--- src/rtl/perceptron_pot_pipe.sv ---
// Pipelined perceptron potential: float inputs times power-of-two weights, saturating fixed-point sum.
// Optional ReLU on the result register when PERCEPTRON_RELU_EN is defined.
module perceptron_pot_pipe #(
  parameter int N_IN  = 16,
  parameter int ACC_W = 40,
  parameter int FRAC  = 24
) (
  input  logic                    clk,
  input  logic                    rst_n,
  input  logic                    in_valid,
  output logic                    in_ready,
  input  logic [31:0]             in_data,
  input  logic [5:0]              in_w,
  output logic                    out_valid,
  input  logic                    out_ready,
  output logic signed [ACC_W-1:0] out_data,
  output logic                    out_ovf
);

  localparam int CNT_W = (N_IN > 1) ? $clog2(N_IN) : 1;
  localparam int WW    = ACC_W + 24;
  localparam logic signed [ACC_W-1:0] MAX_POS = {1'b0, {(ACC_W-1){1'b1}}};
  localparam logic signed [ACC_W:0]   MAX_EXT = {2'b00, {(ACC_W-1){1'b1}}};

  // Returns {ovf, magnitude}; magnitude is already clamped to MAX_POS.
  function automatic logic [ACC_W:0] term_mag(input logic zero, input logic inf,
                                              input logic [23:0] mant,
                                              input logic signed [15:0] sh);
    logic [WW-1:0] wide;
    logic [ACC_W:0] res;
    wide = '0;
    if (sh >= $signed(16'(ACC_W)))
      wide = '1;
    else if (sh >= 0)
      wide = WW'(mant) << sh;
    else if (sh > -16'sd25)
      wide = WW'(mant) >> (-sh);
    if (zero)
      res = '0;
    else if (inf || (wide > WW'(MAX_POS)))
      res = {1'b1, MAX_POS};
    else
      res = {1'b0, wide[ACC_W-1:0]};
    return res;
  endfunction

  // Symmetric saturation: the most negative code is never produced.
  function automatic logic [ACC_W:0] sat_add(input logic signed [ACC_W-1:0] a,
                                             input logic signed [ACC_W-1:0] b);
    logic signed [ACC_W:0] s;
    logic [ACC_W:0] res;
    s = (ACC_W+1)'(a) + (ACC_W+1)'(b);
    if (s > MAX_EXT)
      res = {1'b1, MAX_POS};
    else if (s < -MAX_EXT)
      res = {1'b1, -MAX_POS};
    else
      res = {1'b0, s[ACC_W-1:0]};
    return res;
  endfunction

  function automatic logic signed [ACC_W-1:0] relu(input logic signed [ACC_W-1:0] a);
`ifdef PERCEPTRON_RELU_EN
    return a[ACC_W-1] ? '0 : a;
`else
    return a;
`endif
  endfunction

  logic             accept;
  logic [CNT_W-1:0] cnt;
  logic             beat_first, beat_last;
  logic signed [15:0] exp_s, k_s, sh_s;

  assign in_ready   = !(out_valid && !out_ready);
  assign accept     = in_valid && in_ready;
  assign beat_first = (cnt == '0);
  assign beat_last  = (cnt == CNT_W'(N_IN - 1));
  assign exp_s      = {8'd0, in_data[30:23]};
  assign k_s        = {{11{in_w[4]}}, in_w[4:0]};
  assign sh_s       = exp_s + k_s + 16'(FRAC - 150);

  always_ff @(posedge clk or negedge rst_n) begin
    if (!rst_n)
      cnt <= '0;
    else if (accept)
      cnt <= beat_last ? '0 : cnt + 1'b1;
  end

  // Stage 1: decode and exponent adjust
  logic               vld_p1, first_p1, last_p1, sign_p1, zero_p1, inf_p1;
  logic [23:0]        mant_p1;
  logic signed [15:0] sh_p1;

  always_ff @(posedge clk or negedge rst_n) begin
    if (!rst_n) vld_p1 <= 1'b0;
    else        vld_p1 <= accept;
  end

  always_ff @(posedge clk) begin
    if (accept) begin
      first_p1 <= beat_first;
      last_p1  <= beat_last;
      sign_p1  <= in_data[31] ^ in_w[5];
      zero_p1  <= (in_data[30:23] == 8'd0);
      inf_p1   <= (in_data[30:23] == 8'hFF);
      mant_p1  <= {1'b1, in_data[22:0]};
      sh_p1    <= sh_s;
    end
  end

  // Stage 2: signed fixed-point term
  logic                    vld_p2, first_p2, last_p2, tovf_p2;
  logic signed [ACC_W-1:0] term_p2;
  logic [ACC_W:0]          mag_p1;

  assign mag_p1 = term_mag(zero_p1, inf_p1, mant_p1, sh_p1);

  always_ff @(posedge clk or negedge rst_n) begin
    if (!rst_n) vld_p2 <= 1'b0;
    else        vld_p2 <= vld_p1;
  end

  always_ff @(posedge clk) begin
    if (vld_p1) begin
      first_p2 <= first_p1;
      last_p2  <= last_p1;
      tovf_p2  <= mag_p1[ACC_W];
      term_p2  <= sign_p1 ? -signed'(mag_p1[ACC_W-1:0]) : signed'(mag_p1[ACC_W-1:0]);
    end
  end

  // Stage 3: saturating accumulate
  logic signed [ACC_W-1:0] acc_p3;
  logic                    aovf_p3, done_p3;
  logic [ACC_W:0]          sum_p2;

  assign sum_p2 = sat_add(acc_p3, term_p2);

  always_ff @(posedge clk or negedge rst_n) begin
    if (!rst_n) begin
      acc_p3  <= '0;
      aovf_p3 <= 1'b0;
      done_p3 <= 1'b0;
    end else begin
      done_p3 <= vld_p2 && last_p2;
      if (vld_p2) begin
        if (first_p2) begin
          acc_p3  <= term_p2;
          aovf_p3 <= tovf_p2;
        end else begin
          acc_p3  <= signed'(sum_p2[ACC_W-1:0]);
          aovf_p3 <= aovf_p3 | tovf_p2 | sum_p2[ACC_W];
        end
      end
    end
  end

  // Result register: held until handshake, overwritten only by a new neuron
  always_ff @(posedge clk or negedge rst_n) begin
    if (!rst_n) begin
      out_valid <= 1'b0;
      out_data  <= '0;
      out_ovf   <= 1'b0;
    end else if (done_p3) begin
      out_valid <= 1'b1;
      out_data  <= relu(acc_p3);
      out_ovf   <= aovf_p3;
    end else if (out_valid && out_ready) begin
      out_valid <= 1'b0;
    end
  end

endmodule

--- config.mk ---
export PLATFORM = ihp-sg13g2
export DESIGN_NAME = perceptron_pot_pipe
export DESIGN_NICKNAME = d
export VERILOG_FILES = /design/src/rtl/perceptron_pot_pipe.sv
export SDC_FILE = /design/constraint.sdc
export NUM_CORES = 1
export LEC_CHECK = 0
export ABC_AREA = 1
export BUFFER_PORTS_ARGS = -buffer_cell sg13g2_buf_2
export CAP_MARGIN = 20
export CORE_UTILIZATION = 65
export CTS_CLUSTER_SIZE = 8
export DETAILED_ROUTE_END_ITERATION = 6
export GPL_ROUTABILITY_DRIVEN = 1
export GPL_TIMING_DRIVEN = 1
export HOLD_SLACK_MARGIN = 0.1
export PLACE_DENSITY = 0.89
export SETUP_SLACK_MARGIN = 0.1
export SLEW_MARGIN = 20
export SYNTH_ARGS = -nofsm -noshare
export SYNTH_HDL_FRONTEND = slang
export SYNTH_SLANG_ARGS = --single-unit
--- constraint.sdc ---
create_clock -name clk -period 7 [get_ports clk]
set_clock_uncertainty 0.05 [all_clocks]
set_input_delay 0.7 -clock clk [delete_from_list [all_inputs] [get_ports clk]]
set_output_delay 0.7 -clock clk [all_outputs]
set_load 0.005 [all_outputs]
; ---- Yosys cells after proc, flatten, opt, wreduce, memory -nomap -nowiden
; Index checks and enable logic that the tools add are counted.
[word_totals]
register_bits = 172
inputBits = 42
out_inout_bits = 43
wordCells = 62
[classes]
n_addsub = 6
order_cmp = 6
eq_ne = 2
n_shift = 2
mux = 13
bitwise = 3
reduce_logical = 10
[ops]
columns = cell, count
row1 = 64-bit 2-to-1 mux, 3
row2 = 41-bit 2-to-1 mux, 3
row3 = 40-bit 2-to-1 mux, 3
row4 = 64-bit by 39-bit greater-than comparator with 1-bit output (second input constant), 1
row5 = 24-bit by 16-bit left shift with 64-bit output, 1
row6 = 24-bit by 16-bit >> shifter with 64-bit output, 1
row7 = 40-bit by 40-bit adder with 41-bit output, 1
row8 = 41-bit by 40-bit greater-than comparator with 1-bit output (second input constant), 1
row9 = 41-bit by 40-bit < comparator with 1-bit output (second input constant), 1
row10 = 40-bit negation, 1
row11 = 11-bit negation with 16-bit output, 1
row12 = 10-bit by 8-bit adder with 11-bit output (second input constant), 1
row13 = 11-bit by 1-bit greater-or-equal comparator with 1-bit output (second input constant), 1
row14 = 11-bit by 7-bit greater-or-equal comparator with 1-bit output (second input constant), 1
row15 = 11-bit by 6-bit greater-than comparator with 1-bit output (second input constant), 1
row16 = 9-bit by 5-bit adder with 10-bit output, 1
row17 = 8-bit equality test (second input constant), 1
row18 = 8-bit zero test, 1
row19 = 4-bit by 1-bit adder with 4-bit output (second input constant), 1
row20 = 4-bit equality test (second input constant), 1
row21 = 1-bit logical AND, 4
row22 = 4-bit zero test, 1
row23 = 4-bit 2-to-1 mux, 1
row24 = 1-bit 2-to-1 mux, 3
row25 = 5 further kinds, 7

; ---- Depth between registers and ports, before layout
; Gate-level depths: netlist of run 1.
[depth]
word_depth = 11
ltp_mapped = 41
mapped_depth_nobuf = 38

; ---- Worst setup path after synthesis of run 1
; Ideal clock, no wire load.
[synth_timing]
path_type = reg-to-reg
startpoint = register sh_p1[0]
endpoint = register term_p2[38]
setup_ps = 117
arrival_time_ps = 2837
required_time_ps = 6833
slack_ps = 3995
path_stages_with_launch = 31
path_buffers = 5
synth_period_minus_slack_ps = 3005
cell_sequence = dfrbpq_1 > buf_8 > nor2_2 > buf_8 > nand2_2 > nor2_2 > nand3_1 > nand2b_2 > nand2_2 > buf_8 > buf_16 > nand3_1 > nand3_1 > a21oi_1 > nor2_1 > a21oi_2 > nand3_1 > nand2_2 > nand2_2 > nor3_2 > nand4_1 > nor3_2 > nand4_1 > nor3_2 > nand3_1 > buf_4 > nor3_2 > nand3_1 > nand3_1 > nand3_1 > nand2_2
[synth_between]
elab_chain_cells = 11
elab_cells_between_ends = 15
cone_classes = 2 x add/sub / 4 x order compare / 2 x shift / 6 x mux / 1 x reduce/logical
[synth_lines]
columns = item, line_no
row1 = from (decl), 93  ; logic signed [15:0] sh_p1;
row2 = from (signal assigned), 108  ; sh_p1 <= sh_s;
row3 = 11-bit negation with 16-bit output, 37  ; wide = WW'(mant) >> (-sh);
row4 = 24-bit by 16-bit >> shifter with 64-bit output, 37
row5 = 64-bit 2-to-1 mux, 36  ; else if (sh > -16'sd25)
row6 = 64-bit 2-to-1 mux, 34  ; else if (sh >= 0)
row7 = 64-bit 2-to-1 mux (*), 32  ; if (sh >= $signed(16'(ACC_W)))
row8 = 64-bit by 39-bit greater-than comparator with 1-bit output, 40  ; else if (inf || (wide > WW'(MAX_POS)))
row9 = 1-bit logical OR, 40
row10 = 41-bit 2-to-1 mux (*), 40
row11 = 40-bit 2-to-1 mux (*), 38  ; if (zero)
row12 = 40-bit negation, 129  ; term_p2 <= sign_p1 ? -signed'(mag_p1[ACC_W-1:0]) : signed'(mag_p1[ACC_W-1:0]);
row13 = 40-bit 2-to-1 mux (*), 129
row14 = to (signal assigned), 129
row15 = to (decl), 114  ; logic signed [ACC_W-1:0] term_p2;
; Every way passes the cells marked *; elsewhere a longest branch is shown, timed or not.
; A chain may end at the register's enable or synchronous reset.

; ---- Worst setup path in the final report of run 1
; Ends and elaborated chain as after synthesis.

==> results of run 1 <==
## worst max-delay path by stage
stage	startpoint	end	slack, ns	cells after the start
final	sh_p1[0]	term_p2[38]	2.77	31
after global routing	sh_p1[0]	term_p2[38]	2.37	31
after CTS	sh_p1[0]	term_p2[38]	2.83	31
after detailed placement	sh_p1[0]	term_p2[38]	2.88	31
after global placement	sh_p1[0]	term_p2[38]	3.13	31
after floorplan	sh_p1[0]	term_p2[38]	4.00	30
## Yosys cell counts, types with 25 or more instances
| library cell | number | area share [%] |
|---|---|---|
| buf_1 | 77 | 2.2 |
| nor2_1 | 220 | 6.3 |
| a21oi_1 | 190 | 6.8 |
| xnor2_1 | 58 | 3.3 |
| nand2_2 | 27 | 1.2 |
| xor2_1 | 31 | 1.8 |
| nand3_1 | 180 | 6.5 |
| buf_2 | 25 | 0.90 |
| o21ai_1 | 120 | 4.3 |
| nand2b_1 | 59 | 2.1 |
| dfrbpq_1 | 170 | 33 |
| mux2_1 | 48 | 3.4 |
| inv_1 | 173 | 3.7 |
| nand2_1 | 606 | 17 |
## final cells by class
type	instances	share of cell area, %
clock buffer	49	5.38
tie	80	2.08
inverter	183	3.72
sequential	170	29.8
clock inverter	10	0.195
multi-input combinational	1647	52.3
timing repair buffer	230	6.52
## sequential cells by signal, summed over array words and instances (netlist names), 4 cells and up
| signal | count |
|---|---|
| out_data | 40 |
| acc_p3 | 40 |
| cnt | 4 |
| sh_p1 | 9 |
| mant_p1 | 23 |
| term_p2 | 40 |
## worst max-delay path: cells and delay by family (launching register included)
family	cells	cell delay (ns)
compound gates	1	0.20
flops	1	0.25
buf+inv	5	0.78
simple gates	25	2.87
## metal layers
metal	GRT usage, %	routed length [um]	vias up
Metal1	-	-	7330
Metal2	33.0	25700	6562
Metal3	20.0	22800	839
Metal4	0.508	4740	14
Metal5	0	65	-
## cell families after synthesis
family                 synth area share, %
AND/OR/NAND/NOR                       36.6
other                               0.0287
XOR/XNOR                              5.11
multiplexers                          3.44
AO/OA/AOI/OAI                         12.6
flip-flops                            32.9
buffers and inverters                 9.25
## metrics by stage
stage	std cells	instance area, um2
5_1_grt	2369	27900
6_report	2369	27900
3_5_place_dp	2310	26400
3_3_place_gp	2310	26400
4_1_cts	2369	27900
2_1_floorplan	2205	25900
## report_power, final
group / internal (mW) / switching (mW) / total, mW
registers: 1.85 / 0.223 / 2.07
clock network: 0.683 / 0.338 / 1.02
logic: 0.992 / 1.56 / 2.55
==> metrics, run 1 <==
worst hold slack=0.228 ns; Synth Register Bits=170; Final Cycle Share=60.5%; commonest non-fill, non-tap cell in the layout=nand2_1; share of cells above drive strength 1=7.81%; H-tree levels=5; Slew Limit Fails=0; Worst Path Max Fanout=8; crit path max-delay cell type=nand4_1; Worst Hold Class=flip-flop to flip-flop; crit end category=flip-flop; gr usage total=13.0%; R2R Setup Slk=2.77 ns; Worst EP arrival=4.45 ns; WHS Endpoint=done_p3; Synthesis Warnings=1; power per cell area=202 nW/um2; RSZ-0062 raised after global routing=no; status=finished, violations left; final core occ=73.6%; placer congestion estimate=0.549; final hold violation count=0; maximum vdd drop=7000 uV; number of cells on the worst reg-to-reg path=31; crit start category=flip-flop; Vias=14,700; tap cells=0; Rel. slew slack=79.1%; hold_sp=last_p2; CTS root buffer=buf_8; via-per-instance ratio=6.22; critical path data required time=7.22 ns; synthesized area=25,300 um2; worst slew pin tran=0.523 ns; hold path depth=2; TritonCTS clock tree=done; clock latency at the later pin of the worst-skew pair=0.38 ns; Fillers=1,813; most frequent cells in the layout=606 x nand2_1, 220 x nor2_1, 190 x a21oi_1; Layout Nets=2,403; area grow syn2layout=10.5%; grt ovf=0; sequential area share after synthesis=32.9%; Initial Util=66.7%; Syn Area/Cell=11.9 um2; crit path kind=flip-flop to flip-flop; first-pass GRT wire length=86.4 mm; total wire length=53.3 mm; cell repeated most along the worst path=nand2_1; post-DP HPWL=42.1 mm; die area=53,900 um2; Routed WL per cell=22.5 um; reg-to-reg critical path endpoint=term_p2[38]; Synth cell types=37; DR pass1 iterations=5; max-fanout violation count=1; Lkg Pwr=788 nW; leading register cell type out of synthesis=dfrbpq_1; number of buffers added on ports=84; Setup WS post-layout=2.77 ns; # hold bufs at CTS=0; I/O pins=85; register area=8330 um2; CP peak stage delay=0.27 ns; chip height=232 um; TNS Setup=0 ns; final setup vio count=0; Rows=51; area occupied by multi-input gates=14,600 um2; CORE AREA=37,900 um2; Clock Tree Buf Depth=3; post-place setup slack=2.88 ns; post-cts resize count=0; highest clock rate=0.236 GHz; largest net degree at the start of global routing=17; clock sinks=170; setup bufs post-CTS=0; reg2reg start=sh_p1[0]; fin crit period=4.23 ns; synthesized instance count=2,126; post-route DRC violation count=0; vias in the first global route=14,100; initial antenna violation count=0; diodes inserted=0; Power, Total=5.64 mW; Max Cap Violations=0; Worst-path clk slew=0.03 ns; DRT iter0 DRCs=1,063; Inserted Clock Buffers=49; DIE WIDTH=232 um; failing checks=max-fanout violations; DRT antenna net count=0
Power figures use the tool's default switching activity.
==> inputs of run 2 (changes only) <==
--- a/config.mk
+++ b/config.mk
@@ -8,13 +8,13 @@
 export ABC_AREA = 1
 export BUFFER_PORTS_ARGS = -buffer_cell sg13g2_buf_2
 export CAP_MARGIN = 20
-export CORE_UTILIZATION = 65
+export CORE_UTILIZATION = 57
 export CTS_CLUSTER_SIZE = 8
 export DETAILED_ROUTE_END_ITERATION = 6
 export GPL_ROUTABILITY_DRIVEN = 1
 export GPL_TIMING_DRIVEN = 1
 export HOLD_SLACK_MARGIN = 0.1
-export PLACE_DENSITY = 0.89
+export PLACE_DENSITY = 0.82
 export SETUP_SLACK_MARGIN = 0.1
 export SLEW_MARGIN = 20
 export SYNTH_ARGS = -nofsm -noshare
==> constraint.sdc (replaced) <==
create_clock -name clk -period 3.5 [get_ports clk]
set_clock_uncertainty 0.05 [all_clocks]
set_input_delay 0.35 -clock clk [delete_from_list [all_inputs] [get_ports clk]]
set_output_delay 0.35 -clock clk [all_outputs]
set_load 0.005 [all_outputs]
==> metrics, run 2 (synthesis results as in run 1) <==
Clock Tree Buf Depth=3; maximum vdd drop=7650 uV; largest registers=acc_p3: 40 flops, out_data: 40 flops, term_p2: 40 flops; I/O pins=85; worst hold slack=0.125 ns; CORE AREA=43,700 um2; post-DP HPWL=42.6 mm; Metal2 Wirelength=27.6 mm; Worst EP arrival=3.98 ns; highest clock rate=0.264 GHz; DP Cell Count=2,342; final setup vio count=21; total wire length=58.7 mm; Inserted Clock Buffers=49; vias in the first global route=14,400; via-per-instance ratio=6.20; RSZ-0062 raised after global routing=yes; power per cell area=397 nW/um2; Rel. slew slack=87.3%; CTS root buffer=buf_8; chip height=246 um; Worst-path clk slew=0.03 ns; crit path max-delay cell type=dfrbpq_2; Rows=55; Metal3 wire length=24.6 mm; Routed WL per cell=23.2 um; Post-Layout Cell Count=2,527; DRT iter0 DRCs=1,392; largest net degree at the start of global routing=17; first-pass GRT wire length=89.7 mm; most frequent cells in the layout=538 x nand2_1, 220 x buf_1, 205 x nor2_1; crit end category=flip-flop; failing checks=max-fanout violations, negative setup slack; H-tree levels=5; DR pass1 iterations=5; Initial Util=57.9%; tap cells=0; number of buffers added on ports=84; cell repeated most along the worst path=buf_1; clock latency at the later pin of the worst-skew pair=0.37 ns; diodes inserted=0; initial antenna violation count=0; Worst Hold Class=input pin to flip-flop; commonest non-fill, non-tap cell in the layout=nand2_1; TritonCTS clock tree=done; DIE WIDTH=246 um; CP peak stage delay=0.24 ns; Fillers=2,130; crit start category=flip-flop; Layout Nets=2,561; clock sinks=170; status=finished, violations left; Vias=15,700; Worst Path Max Fanout=5; DRT antenna net count=0; wire length on Metal4=6.38 mm; grt ovf=0; post-route DRC violation count=0; Max Cap Violations=0; Power, Total=12.0 mW; final hold violation count=0; max-fanout violation count=1; placer congestion estimate=0.526; Final Cycle Share=108%; Setup WS post-layout=-0.293 ns; critical path data required time=3.69 ns; gr usage total=12.1%; worst slew pin tran=0.319 ns; Slew Limit Fails=0; die area=60,300 um2; share of cells above drive strength 1=14.5%; Lkg Pwr=1050 nW; area grow syn2layout=19.2%; fin crit period=3.79 ns; crit path kind=flip-flop to flip-flop
run 2: changes by cell type in the layout (fill, tap and decap cells not counted), moves of 6 or more:
cell	change
buf_1	+74
nand2_1	-68
nand2_2	+68
buf_2	+46
buf_8	+20
nor2_1	-15
nor2_2	+15
dlygate4sd3_1	+10
a21oi_1	-7
a21oi_2	+7
dfrbpq_1	-6
dfrbpq_2	+6
run 2: where the power goes:
group | switching [mW] | internal, mW | total [mW]
registers | 0.447 | 3.70 | 4.15
logic | 3.39 | 2.37 | 5.76
clock network | 0.703 | 1.37 | 2.07
total | 4.54 | 7.43 | 12.0
run 2: through the flow:
| stage | instance area, um2 | setup TNS [ns] | utilization (%) | setup WS [ns] |
|---|---|---|---|---|
| 2_1_floorplan | 25900 | 0 | - | 0.495 |
| 3_3_place_gp | 26700 | 0 | 61.0 | 0.131 |
| 3_5_place_dp | 26700 | -0.548 | 61.0 | -0.133 |
| 4_1_cts | 29000 | 0 | 66.4 | 0.104 |
| 5_1_grt | 30200 | -8.65 | 69.0 | -0.479 |
| 6_report | 30200 | -3.59 | 69.0 | -0.293 |
run 2: critical path: cells and delay by family, from the launching register on:
family | cells | cell delay, ns
flops | 1 | 0.24
simple gates | 16 | 1.35
compound gates | 1 | 0.04
buf+inv | 25 | 1.97
run 2: worst paths after layout:
kind                         startpoint            to  slack (ns)  cells past startpoint
max                            sh_p1[0]    term_p2[1]       -0.29                     42
min                         in_data[20]   mant_p1[20]        0.12                      2
max reg2reg                    sh_p1[0]    term_p2[1]       -0.29                     42
min reg2reg                out_data[11]  out_data[11]        0.25                      2
max in group asynchronous         rst_n     acc_p3[4]        2.44                      4
min in group asynchronous         rst_n  out_data[25]        0.17                      1
run 2: layout make-up:
class                      count  area [um2]  share of cell area (%)
multi-input combinational   1647       15000                    49.8
sequential                   170        8340                    27.7
timing repair buffer         388        3620                    12.0
clock buffer                  49        1500                    4.99
inverter                     183        1050                    3.49
tie                           80         581                    1.93
clock inverter                10        54.4                   0.181
run 2: layer usage:
metal | vias to the layer above | track usage (%) | part of all wire [%]
Metal1 | 7654 | - | -
Metal2 | 7025 | 30.1 | 47
Metal3 | 970 | 18.6 | 42
Metal4 | 23 | 1.11 | 11
Metal5 | - | 0 | 0.24
run 2: what timing repair did:
action                     CTS  global route
resized for setup           26           170
setup buffers               65            51
setup endpoints to repair   18            65
hold buffers                10             0
hold endpoints to repair    10             0
pin swaps                   20            72
==> inputs of run 3 (changes only) <==
--- a/config.mk
+++ b/config.mk
@@ -6,15 +6,16 @@
 export NUM_CORES = 1
 export LEC_CHECK = 0
 export ABC_AREA = 1
-export BUFFER_PORTS_ARGS = -buffer_cell sg13g2_buf_2
+export BUFFER_PORTS_ARGS = -buffer_cell sg13g2_buf_1
 export CAP_MARGIN = 20
-export CORE_UTILIZATION = 57
+export CORE_UTILIZATION = 58
+export CTS_BUF_LIST = sg13g2_buf_8
 export CTS_CLUSTER_SIZE = 8
 export DETAILED_ROUTE_END_ITERATION = 6
 export GPL_ROUTABILITY_DRIVEN = 1
 export GPL_TIMING_DRIVEN = 1
 export HOLD_SLACK_MARGIN = 0.1
-export PLACE_DENSITY = 0.82
+export PLACE_DENSITY = 0.84
 export SETUP_SLACK_MARGIN = 0.1
 export SLEW_MARGIN = 20
 export SYNTH_ARGS = -nofsm -noshare
==> metrics, run 3 (synthesis results as in run 1) <==
status=finished, violations left; failing checks=max-fanout violations, negative setup slack; worst slew pin tran=0.332 ns; Layout Nets=2,565; crit path kind=flip-flop to flip-flop; share of cells above drive strength 1=10.6%; Setup WS post-layout=-0.434 ns; hold_sp=in_data[17]; # hold bufs at CTS=0; area grow syn2layout=16.7%; Worst Hold Class=input pin to flip-flop; grt ovf=0; vias in the first global route=14,200; RSZ-0062 raised after global routing=yes; cell repeated most along the worst path=buf_1; Routed WL per cell=23.4 um; Lkg Pwr=995 nW; commonest non-fill, non-tap cell in the layout=nand2_1; Rel. slew slack=86.8%; post-DP HPWL=42.8 mm; crit end category=flip-flop; Worst-path clk slew=0.03 ns; critical path data required time=3.64 ns; DIE WIDTH=244 um; combinational share of power=50.3%; initial antenna violation count=0; GR Util Metal2=30.6%; highest clock rate=0.254 GHz; Slew Limit Fails=0; chip height=244 um; crit path max-delay cell type=dfrbpq_2; post-place setup slack=-0.0757 ns; register area=8340 um2; post-route DRC violation count=0; DRT iter0 DRCs=1,452; Inserted Clock Buffers=49; tap cells=0; via-per-instance ratio=6.24; max-fanout violation count=1; Sw Ratio=39.3%; maximum vdd drop=14,800 uV; Initial Util=59.5%; die area=59,400 um2; Clock Tree Buf Depth=3; H-tree levels=5; largest net degree at the start of global routing=17; grt Metal4 use=0.879%; clock sinks=170; Power, Total=11.7 mW; Top Usage Layer GRT=Metal2; DR pass1 iterations=7; P_int=7.09 mW; DRT antenna net count=0; TritonCTS clock tree=done; clock group share of total power=14.3%; reg2reg start=sh_p1[0]; Fillers=2,066; crit start category=flip-flop; Vias=15,800; Metal3 wire length=24.0 mm; Sequential Power Share=35.5%; placer congestion estimate=0.561; final hold violation count=0; CTS root buffer=buf_8; Final Cycle Share=112%; clock latency at the later pin of the worst-skew pair=0.32 ns; Max Cap Violations=0; worst hold slack=0.168 ns; Switch Pwr=4.60 mW; CORE AREA=42,500 um2; Metal2 Wirelength=27.7 mm; power per cell area=396 nW/um2; total wire length=59.1 mm; wire length on Metal4=7.23 mm; area occupied by multi-input gates=15,000 um2; largest registers=acc_p3: 40 flops, out_data: 40 flops, term_p2: 40 flops; CP peak stage delay=0.25 ns; most frequent cells in the layout=531 x nand2_1, 342 x buf_1, 204 x nor2_1; CP startpoint=sh_p1[0]; first-pass GRT wire length=87.7 mm; gr usage total=12.1%; diodes inserted=0; DP Cell Count=2,337; fin crit period=3.93 ns; Worst Path Max Fanout=6; Metal3 track demand over resource=18.4%; number of buffers added on ports=84; final setup vio count=26; TNS Setup=-3.39 ns; Rows=54; Post-Layout Cell Count=2,531; I/O pins=85; Worst EP arrival=4.08 ns
-- run 3: cell types whose count changed in the layout (fill, tap and decap cells not counted), sizes merged --
cell	previous run	this run
buf	427	441
dlygate4sd3	10	0
-- run 3: layout make-up --
cell class	instances	area share, %
inverters	183	3.58
clock buffers	49	3.92
multi-input cells	1647	50.9
repair buffers	392	11.2
flip-flops and latches	170	28.3
tie cells	80	1.97
clock inverters	10	0.184
-- run 3: per-stage QoR --
stage,area [um2],utilization [%]
6_report,29500,69.4
5_1_grt,29500,69.4
4_1_cts,28200,66.2
3_5_place_dp,26500,62.4
3_3_place_gp,26500,62.4
2_1_floorplan,25900,-
-- run 3: per-layer routing --
layer / share of wire [%] / up-vias
Metal4: 12 / 34
Metal1: - / 7663
Metal3: 41 / 1128
Metal5: 0.28 / -
Metal2: 47 / 6978
-- run 3: critical path: cells and delay by family (launching register included) --
kind | cells | cell delay (ns)
buffers and inverters | 27 | 2.22
and+or+nand+nor | 11 | 1.24
DFF | 1 | 0.25
AOI/OAI and AO/OA | 1 | 0.06
-- run 3: timing repair --
item	4_1_cts	5_1_grt
setup endpoints to repair	27	71
setup buffers	46	89
gates resized for setup	17	159
pin swaps	10	76
-- run 3: path summary, 6_finish.rpt --
path | to | slack [ns] | cells after the start
worst max-delay path | term_p2[1] | -0.43 | 39
worst min-delay path | mant_p1[17] | 0.17 | 3
worst max register to register | term_p2[1] | -0.43 | 39
worst min register to register | out_data[13] | 0.24 | 2
max in group asynchronous | acc_p3[17] | 2.45 | 4
min in group asynchronous | out_valid | 0.24 | 1
-- run 3: power by group through the flow --
stage / Combinational (mW) / Clock (mW) / Sequential (mW)
finish: 5.88 / 1.67 / 4.15
global route: 6.45 / 1.76 / 4.23
CTS: 5.12 / 1.67 / 4.14
detailed placement: 4.98 / 0 / 4.16
global placement: 4.82 / 0 / 4.13
floorplan: 3.91 / 0 / 3.98
